### src/rtl/hub75_pkg.sv
// Shared types, default geometry and helpers for the HUB75 scan controller.
package hub75_pkg;

  typedef enum logic [2:0] {
    ST_IDLE,
    ST_PREFETCH,
    ST_SHIFT,
    ST_BLANK,
    ST_LATCH,
    ST_DISPLAY
  } state_t;

  localparam int DEF_COLS     = 64;
  localparam int DEF_ROW_BITS = 5;
  localparam int DEF_BCM_BITS = 3;
  localparam int DEF_BASE_ON  = 8;

  localparam int COL_W        = $clog2(DEF_COLS);
  localparam int PLANE_W      = (DEF_BCM_BITS > 1) ? $clog2(DEF_BCM_BITS) : 1;
  localparam int SHIFT_CYCLES = 2 * DEF_COLS;

  // A single bit-plane still needs a one-bit plane index.
  function automatic int plane_width(input int bcm_bits);
    return (bcm_bits > 1) ? $clog2(bcm_bits) : 1;
  endfunction

  function automatic int on_cycles(input int base_on, input int plane);
    return base_on << plane;
  endfunction

endpackage

### src/rtl/hub75_bcm_timer.sv
// BCM on-time counter for one row-plane; with HUB75_BRIGHTNESS_EN it also gates NOE by a 4-bit pwm.
module hub75_bcm_timer
  import hub75_pkg::*;
#(
  parameter int BCM_BITS = DEF_BCM_BITS,
  parameter int BASE_ON  = DEF_BASE_ON,
  parameter int PW       = 1
) (
  input  logic          clk,
  input  logic          rst,
  input  logic          load,
  input  logic          run,
  input  logic [PW-1:0] plane,
`ifdef HUB75_BRIGHTNESS_EN
  input  logic [3:0]    brightness,
`endif
  output logic          done,
  output logic          on
);

  localparam int CNT_W = $clog2(on_cycles(BASE_ON, BCM_BITS - 1) + 1);

  logic [CNT_W-1:0] cnt_reg;

  // Loaded with N-1 so the display window ends on the cycle the count reads zero.
  always_ff @(posedge clk or posedge rst) begin
    if (rst) begin
      cnt_reg <= '0;
    end else if (load) begin
      cnt_reg <= CNT_W'(on_cycles(BASE_ON, int'(plane)) - 1);
    end else if (run && cnt_reg != '0) begin
      cnt_reg <= cnt_reg - 1'b1;
    end
  end

  assign done = (cnt_reg == '0);

`ifdef HUB75_BRIGHTNESS_EN
  logic [3:0] pwm_reg;
  logic [3:0] bright_reg;

  always_ff @(posedge clk or posedge rst) begin
    if (rst) begin
      pwm_reg    <= '0;
      bright_reg <= '0;
    end else if (load) begin
      pwm_reg    <= '0;
      bright_reg <= brightness;
    end else if (run) begin
      pwm_reg    <= pwm_reg + 1'b1;
    end
  end

  assign on = (pwm_reg <= bright_reg);
`else
  assign on = 1'b1;
`endif

endmodule

### src/rtl/hub75_scan_ctrl.sv
// HUB75 64x64 1/32-scan sequencer: fetch bit-planes, shift, latch, BCM display per row-plane.
// Define HUB75_BRIGHTNESS_EN to add the brightness[3:0] input that gates NOE with a pwm.
module hub75_scan_ctrl
  import hub75_pkg::*;
#(
  parameter int COLS     = DEF_COLS,
  parameter int ROW_BITS = DEF_ROW_BITS,
  parameter int BCM_BITS = DEF_BCM_BITS,
  parameter int BASE_ON  = DEF_BASE_ON
) (
  input  logic                              clk,
  input  logic                              rst,
  input  logic                              en,
`ifdef HUB75_BRIGHTNESS_EN
  input  logic [3:0]                        brightness,
`endif
  output logic                              fb_rd_en,
  output logic [ROW_BITS-1:0]               fb_row,
  output logic [$clog2(COLS)-1:0]           fb_col,
  output logic [plane_width(BCM_BITS)-1:0]  fb_plane,
  input  logic [5:0]                        fb_rd_data,
  output logic                              LP_CLK,
  output logic                              LATCH,
  output logic                              NOE,
  output logic [ROW_BITS-1:0]               ROW,
  output logic [2:0]                        RGB0,
  output logic [2:0]                        RGB1,
  output logic                              frame_done
);

  localparam int CW = $clog2(COLS);
  localparam int PW = plane_width(BCM_BITS);
  localparam logic [CW-1:0] LAST_COL   = CW'(COLS - 1);
  localparam logic [PW-1:0] LAST_PLANE = PW'(BCM_BITS - 1);

  state_t              state_reg, state_next;
  logic [ROW_BITS-1:0] row_reg, row_next;
  logic [PW-1:0]       plane_reg, plane_next;
  logic [CW-1:0]       col_reg, col_next;
  logic                ph_reg, ph_next;

  logic                rd_en_next, lp_next, latch_next, noe_next, frame_next;
  logic [ROW_BITS-1:0] fb_row_next, row_out_next;
  logic [CW-1:0]       fb_col_next;
  logic [PW-1:0]       fb_plane_next;
  logic [2:0]          rgb0_next, rgb1_next;

  logic                timer_load, timer_done, timer_on, in_display;

  assign in_display = (state_reg == ST_DISPLAY);

  hub75_bcm_timer #(
    .BCM_BITS (BCM_BITS),
    .BASE_ON  (BASE_ON),
    .PW       (PW)
  ) u_timer (
    .clk        (clk),
    .rst        (rst),
    .load       (timer_load),
    .run        (in_display),
    .plane      (plane_reg),
`ifdef HUB75_BRIGHTNESS_EN
    .brightness (brightness),
`endif
    .done       (timer_done),
    .on         (timer_on)
  );

  always_comb begin
    state_next    = state_reg;
    row_next      = row_reg;
    plane_next    = plane_reg;
    col_next      = col_reg;
    ph_next       = ph_reg;
    timer_load    = 1'b0;
    rd_en_next    = 1'b0;
    fb_row_next   = fb_row;
    fb_col_next   = fb_col;
    fb_plane_next = fb_plane;
    lp_next       = 1'b0;
    latch_next    = 1'b0;
    noe_next      = 1'b1;
    row_out_next  = ROW;
    rgb0_next     = RGB0;
    rgb1_next     = RGB1;
    frame_next    = 1'b0;

    case (state_reg)
      ST_IDLE: begin
        if (en) begin
          state_next = ST_PREFETCH;
          row_next   = '0;
          plane_next = '0;
          col_next   = '0;
          ph_next    = 1'b0;
        end
      end
      ST_PREFETCH: state_next = ST_SHIFT;
      ST_SHIFT: begin
        // Data lands while LP_CLK is low; the clock rises a cycle later on stable data.
        if (!ph_reg) begin
          {rgb1_next, rgb0_next} = fb_rd_data;
          ph_next = 1'b1;
          if (col_reg != LAST_COL) begin
            rd_en_next  = 1'b1;
            fb_col_next = col_reg + 1'b1;
          end
        end else begin
          lp_next = 1'b1;
          ph_next = 1'b0;
          if (col_reg == LAST_COL) begin
            state_next = ST_BLANK;
            col_next   = '0;
          end else begin
            col_next = col_reg + 1'b1;
          end
        end
      end
      ST_BLANK: state_next = ST_LATCH;
      ST_LATCH: begin
        latch_next   = 1'b1;
        row_out_next = row_reg;
        timer_load   = 1'b1;
        state_next   = ST_DISPLAY;
      end
      ST_DISPLAY: begin
        noe_next = ~timer_on;
        if (timer_done) begin
          if (plane_reg == LAST_PLANE) begin
            plane_next = '0;
            row_next   = row_reg + 1'b1;
            frame_next = (row_reg == '1);
          end else begin
            plane_next = plane_reg + 1'b1;
          end
          col_next   = '0;
          ph_next    = 1'b0;
          state_next = en ? ST_PREFETCH : ST_IDLE;
        end
      end
      default: state_next = ST_IDLE;
    endcase

    // Column 0 is requested on PREFETCH entry so its data is ready for the first shift phase.
    if (state_next == ST_PREFETCH) begin
      rd_en_next    = 1'b1;
      fb_col_next   = '0;
      fb_row_next   = row_next;
      fb_plane_next = plane_next;
    end
  end

  always_ff @(posedge clk or posedge rst) begin
    if (rst) begin
      state_reg  <= ST_IDLE;
      row_reg    <= '0;
      plane_reg  <= '0;
      col_reg    <= '0;
      ph_reg     <= 1'b0;
      fb_rd_en   <= 1'b0;
      fb_row     <= '0;
      fb_col     <= '0;
      fb_plane   <= '0;
      LP_CLK     <= 1'b0;
      LATCH      <= 1'b0;
      NOE        <= 1'b1;
      ROW        <= '0;
      RGB0       <= '0;
      RGB1       <= '0;
      frame_done <= 1'b0;
    end else begin
      state_reg  <= state_next;
      row_reg    <= row_next;
      plane_reg  <= plane_next;
      col_reg    <= col_next;
      ph_reg     <= ph_next;
      fb_rd_en   <= rd_en_next;
      fb_row     <= fb_row_next;
      fb_col     <= fb_col_next;
      fb_plane   <= fb_plane_next;
      LP_CLK     <= lp_next;
      LATCH      <= latch_next;
      NOE        <= noe_next;
      ROW        <= row_out_next;
      RGB0       <= rgb0_next;
      RGB1       <= rgb1_next;
      frame_done <= frame_next;
    end
  end

endmodule

### config.mk
export PLATFORM = asap7
export DESIGN_NAME = hub75_scan_ctrl
export DESIGN_NICKNAME = d
export VERILOG_FILES = /design/src/rtl/hub75_pkg.sv /design/src/rtl/hub75_bcm_timer.sv /design/src/rtl/hub75_scan_ctrl.sv
export SDC_FILE = /design/constraint.sdc
export NUM_CORES = 1
export LEC_CHECK = 0
export BUFFER_PORTS_ARGS = -buffer_cell BUFx4_ASAP7_75t_R
export CAP_MARGIN = 40
export CORE_UTILIZATION = 65
export CORNER = TC
export CTS_BUF_LIST = BUFx4_ASAP7_75t_R
export CTS_CLUSTER_SIZE = 25
export DETAILED_ROUTE_END_ITERATION = 12
export PLACE_DENSITY = 0.89
export SLEW_MARGIN = 20
export SYNTH_ARGS = -nofsm -noshare
export SYNTH_HDL_FRONTEND = slang
export SYNTH_HIERARCHICAL = 1
export SYNTH_MINIMUM_KEEP_SIZE = 0
export SYNTH_SLANG_ARGS = --single-unit
### constraint.sdc
# times in ps, capacitances in fF
create_clock -name clk -period 488 [get_ports clk]
set_input_delay 0 -clock clk [delete_from_list [all_inputs] [get_ports clk]]
set_output_delay 0 -clock clk [all_outputs]
set_load 2 [all_outputs]
==> results of run 1 <==
==> power by group through the flow <==
stage | Clock [mW] | Sequential [mW] | Combinational [mW]
global route | 0.0662 | 0.0832 | 0.0140
floorplan | 0 | 0.0859 | 0.00702
detailed placement | 0 | 0.0859 | 0.0106
global placement | 0 | 0.0859 | 0.0105
CTS | 0.0637 | 0.0832 | 0.0129
finish | 0.0638 | 0.0831 | 0.0130
==> layout by cell type (no fill, tap or decap) <==
master and instances:
INVx1 54, TIEHIx1 53, DFFASRHQNx1 52, BUFx4 44, OA21x2 24, AO21x1 22, NAND2x1 18, OR2x2 17
BUFx2 17, OR3x1 9, OAI21x1 9, NOR2x1 8, AND4x1 6, AND2x2 6, AND3x1 5, AOI21x1 5
OAI22x1 3, OR5x1 3, OR4x2 2, XNOR2x2 2, AO32x1 2, OR4x1 2, AND5x1 2, AO221x1 2
XOR2x2 2, INVx2 2, OA211x2 2, AND4x2 2, AND2x4 1, INVx4 1, INVx3 1, AND3x2 1
AO22x2 1, AO32x2 1, OR3x2 1, OA31x2 1, AO31x2 1, AOI211x1 1
==> tightest hold or removal path: stages <==
cell    delay [ps]
BUFx2           15
BUFx4           24
BUFx2           18
OA21x2          22
==> metrics by stage <==
stage	worst slack [ps]	cell area (um^2)	hold slack (ps)
2_1_floorplan	142	42.6	-8.45
3_3_place_gp	131	46.5	19.7
3_5_place_dp	126	46.5	20.5
4_1_cts	120	48.5	2.76
5_1_grt	106	48.5	1.82
6_report	114	48.5	2.05
==> routing by layer <==
layer / vias up / GRT usage / routed length (um)
M6: 0 / 0 / 0
M3: 185 / 0.177 / 333
M1: 1075 / - / -
M5: 0 / 0.0189 / 14
M7: - / 0 / 0
M2: 1496 / 0.195 / 239
M4: 27 / 0.0252 / 67
==> kinds of logic (layout without fill, tap and decap cells) <==
group                  count (synthesis)  in the layout  synth area share
AO/OA/AOI/OAI                         74             74             0.201
XOR/XNOR                               4              4            0.0159
buffers and inverters                 73            119             0.101
flip-flops                            52             52             0.489
other                                  2             53           0.00217
AND/OR/NAND/NOR                       83             83             0.192
==> layout make-up <==
cell class / instances / area (um^2)
Tie cell: 53 / 2.32
Multi-Input combinational cell: 161 / 16.5
Fill cell: 300 / 10.7
Sequential cell: 52 / 19.7
Tap cell: 56 / 1.63
Clock inverter: 1 / 0.0583
Timing Repair Buffer: 54 / 5.02
Inverter: 57 / 2.58
Clock buffer: 7 / 0.714
==> timing repair <==
item	4_1_cts	5_1_grt
hold endpoints to repair	58	0
hold buffers	17	0
gates resized for setup	0	0
==> path summary, 6_finish.rpt <==
check	end	slack, ps	depth (start not counted)
max reg2reg	fb_col[2]	114	7
min reg2reg	fb_col[3]	56	1
max	fb_col[2]	114	7
min in group asynchronous	u_timer/cnt_reg[1]	16	6
max in group asynchronous	NOE	375	4
min	RGB0[0]	2	4
==> qor.yml, run 1 <==
synth:
  synth_most_common_cell: "INVx1"
  synth_top_area_cell: "DFFASRHQNx1"
  syn_area_per_cell_um2: 0.140
  synthCells: 288
  synth_top_cells_by_count: "55 x INVx1, 52 x DFFASRHQNx1, 24 x OA21x2, 22 x AO21x1, 18 x NAND2x1"
  synth_top_cell_area_share: 0.489
  synthArstFlopShare: 1.00
  ys_ff_latch: 52
  synth.distinct_cells: 38
  yosysWarnings: 33
  syn_area_um2: 40.3
  synthFlopType: "DFFASRHQNx1"
  synthTopCellsByArea: "DFFASRHQNx1 49%, OA21x2 6.1%, INVx1 6.0%"
  seq_area_frac_synth: 0.489
final_layout:
  antennaDiodeCount: 0
  fin_util: 0.819
  syn_to_final_growth_pct: 20.3
  drive_gt1_frac: 0.335
  nets: 393
  layout.cells.non_filler: 441
routing:
  vias_per_cell: 6.31
  ant_nets: 0
  dr.pass1.iters: 4
  drcViolationCount: 0
  drtIter0Drc: 56
  drt-total-wl_um: 653
  num_vias: 2783
  post_drt_wl_per_cell_um: 1.48
critical_path:
  critPathKind: "register to register"
  crit_fanout: 18
  path_cells: "AND4x2, AND2x2, INVx1, OR3x1, AO21x1, AND2x4, AO32x2"
  endpoint_kind: "register"
  path_delay_family: "simple AND/OR/NAND/NOR gates"
  cp-start-kind: "register"
  crit_buf_inv: 1
  r2r-start: "u_timer/cnt_reg[0]"
  critPathLaunch: "u_timer/cnt_reg[0]"
  slowest_stage: "DFFASRHQNx1"
  slowest_delay_ps: 80
  required_ps: 541
  cp.arrival_ps: 427
floorplan:
  fp-row-count: 28
  io_pins: 38
  start_util: 0.681
  die_area_um2: 97.5
  dieHeight_um: 9.88
  fp.dieW_um: 9.88
  coreArea_um2: 59.2
status:
  status: "completed"
pwr:
  power_density_nw_per_um2: 3300
  combinationalPowerShare: 0.081
  max-vdd-ir-drop_mv: 1.54
  intPower_uw: 115
  sequentialPowerShare: 0.520
  clockPowerShare: 0.399
  p_switching_uw: 45.3
  p_sw_frac: 0.283
  total_power_uw: 160
  p_leak_nw: 42.0
sta:
  fin_crit_sh: 0.765
  worstMarginPinSlew_ps: 195
  timing.final.setup_violations: 0
  slew_headroom: 0.390
  period_needed_ps: 374
  skew_ps: 4.79
  slew_viol_final: 0
  fin_setup_tns_ps: 0
  report.final.hold_viol_count: 0
  rsz0062_at_grt: "false"
  fmax_mhz: 2680
run:
  maxCapViolCount: 0
grt:
  grt_max_degree: 47
  grt.total_usage: 0.0853
  grt_first_pass_wirelength_um: 1100
  globalRouteOverflowTotal: 0
  grt_pass1_vias: 2518
clock_network:
  cts_tree: "done"
  clock-root-buffer: "BUFx4"
  htree_levels: 2
  cts_sinks: 52
  cts_setup_buffers: 0
  numCtsBuffers: 5
  clock_latency_ps: 59
  cts_buffer_depth: 2
  clkTransAtPathRegs_ps: 29
placement:
  gp_congestion: 0.554
  portBuffers: 37
  dpl.cell_count: 416
  hpwlAfterDp_um: 482
min_path:
  hold_class: "input port to register"
  hp-start: "fb_rd_data[0]"
Note: power is estimated with default switching activity, not from simulation.
==> run 2: changes to the inputs <==
--- a/config.mk
+++ b/config.mk
@@ -7,12 +7,12 @@
 export LEC_CHECK = 0
 export BUFFER_PORTS_ARGS = -buffer_cell BUFx4_ASAP7_75t_R
 export CAP_MARGIN = 40
-export CORE_UTILIZATION = 65
+export CORE_UTILIZATION = 54
 export CORNER = TC
 export CTS_BUF_LIST = BUFx4_ASAP7_75t_R
 export CTS_CLUSTER_SIZE = 25
 export DETAILED_ROUTE_END_ITERATION = 12
-export PLACE_DENSITY = 0.89
+export PLACE_DENSITY = 0.79
 export SLEW_MARGIN = 20
 export SYNTH_ARGS = -nofsm -noshare
 export SYNTH_HDL_FRONTEND = slang
==> constraint.sdc (replaced) <==
# times in ps, capacitances in fF
create_clock -name clk -period 309 [get_ports clk]
set_input_delay 0 -clock clk [delete_from_list [all_inputs] [get_ports clk]]
set_output_delay 0 -clock clk [all_outputs]
set_load 2 [all_outputs]
==> qor.yml, run 2 (synthesis results as in run 1) <==
sta:
  period_needed_ps: 297
  report.final.hold_viol_count: 0
  rsz0062_at_grt: "false"
  slew_viol_final: 0
  timing.final.setup_violations: 0
  worstMarginPinSlew_ps: 150
  skew_ps: 3.62
  fmax_mhz: 3370
  fin_crit_sh: 0.960
  fin_setup_tns_ps: 0
  slew_headroom: 0.531
floorplan:
  start_util: 0.561
  io_pins: 38
  die_area_um2: 113
  fp.dieW_um: 10.6
  coreArea_um2: 71.9
  dieHeight_um: 10.6
  fp-row-count: 31
critical_path:
  required_ps: 351
  crit_fanout: 14
  r2r-start: "u_timer/cnt_reg[1]"
  endpoint_kind: "register"
  cp-start-kind: "register"
  critPathKind: "register to register"
  cp.arrival_ps: 339
  critPathLaunch: "u_timer/cnt_reg[1]"
pwr:
  power_density_nw_per_um2: 5040
  combinationalPowerShare: 0.084
  sequentialPowerShare: 0.519
  clockPowerShare: 0.397
  p_sw_frac: 0.282
  p_leak_nw: 45.4
  intPower_uw: 181
  max-vdd-ir-drop_mv: 2.39
  p_switching_uw: 71.4
grt:
  globalRouteOverflowTotal: 0
  grt.m2_usage: 0.182
  grt-busiest-layer: "M2"
  grt_max_degree: 46
  grt_first_pass_wirelength_um: 1190
  grt_pass1_vias: 2664
  global_route.usage.m3: 0.164
  grt_use_m4: 0.0249
  grt.total_usage: 0.0805
routing:
  dr.pass1.iters: 4
  ant_nets: 0
  drt-total-wl_um: 709
  num_vias: 2897
  wl_m4_um: 77
  post_drt_wl_per_cell_um: 1.53
  vias_per_cell: 6.26
  drcViolationCount: 0
  drtIter0Drc: 59
  wirelength_m2_um: 260
  wl_m3_um: 352
clock_network:
  htree_levels: 2
  clock_latency_ps: 58
  clock-root-buffer: "BUFx4"
  cts_sinks: 52
  cts_resized: 0
  cts_tree: "done"
  clkTransAtPathRegs_ps: 27
  cts_buffer_depth: 2
  numCtsBuffers: 5
final_layout:
  final_common_cell: "INVx1"
  drive_gt1_frac: 0.364
  nets: 409
  final_area_um2: 50.2
  final_cell_mix: "54 x INVx1, 53 x TIEHIx1, 52 x DFFASRHQNx1"
  antennaDiodeCount: 0
  fin_util: 0.698
  n_fill_cell: 375
  syn_to_final_growth_pct: 24.4
min_path:
  hp-start: "fb_rd_data[1]"
  hold_class: "input port to register"
placement:
  portBuffers: 37
  hpwlAfterDp_um: 526
  place_area_um2: 48.1
  gp_congestion: 0.531
status:
  status: "completed"
run:
  maxCapViolCount: 0
[run 2: critical path, stage by stage (launching register included)]
cell	delay (ps)
DFFASRHQNx1	63
AND4x2	39
AND2x2	32
INVx1	12
OR3x1	29
AO21x1	35
BUFx6f	32
NAND2x1	14
OA21x2	23
[run 2: layout make-up]
cell class                 count  area [um^2]  area share
clock inverter                 1       0.0583     0.00116
clock buffer                   7        0.714      0.0142
multi-input combinational    161         16.5       0.329
inverter                      57         2.58      0.0514
tap                           62         1.81      0.0360
sequential                    52         19.7       0.393
timing repair buffer          70         6.46       0.129
tie                           53         2.32      0.0462
[run 2: final timing paths]
kind | endpoint | slack [ps] | cells after the start
hold / removal | RGB0[1] | 3 | 4
setup reg to reg | fb_plane[0] | 12 | 8
hold reg to reg | fb_col[3] | 56 | 1
min in group asynchronous | u_timer/cnt_reg[4] | 7 | 5
max in group asynchronous | RGB0[1] | 224 | 6
setup / recovery | fb_plane[0] | 12 | 8
[run 2: metal layers]
metal / share of wire / vias to the layer above
M4: 0.11 / 27
M1: - / 1107
M2: 0.37 / 1564
M7: 0 / -
M3: 0.50 / 199
M5: 0.025 / 0
M6: 0 / 0
[run 2: timing repair]
item                                    4_1_cts  5_1_grt
hold buffers                                 17        1
endpoints found under the hold margin        59        1
setup buffers                                 0        0
endpoints found under the setup margin        0        0
[run 2: power groups by stage]
| stage | Combinational [mW] | Clock, mW | Sequential, mW |
|---|---|---|---|
| floorplan | 0.0111 | 0 | 0.136 |
| global placement | 0.0171 | 0 | 0.136 |
| detailed placement | 0.0172 | 0 | 0.136 |
| CTS | 0.0207 | 0.101 | 0.131 |
| global route | 0.0227 | 0.107 | 0.131 |
| finish | 0.0212 | 0.100 | 0.131 |
[run 2: per-stage QoR]
stage	std cells	worst slack, ps	total power, mW	hold slack, ps
after CTS	462	12.2	0.253	1.67
after floorplan	339	0.315	0.147	-8.45
after detailed placement	437	17.1	0.153	7.11
after global routing	463	3.98	0.261	0.311
final	463	12.3	0.253	2.75
after global placement	437	23.8	0.153	6.55
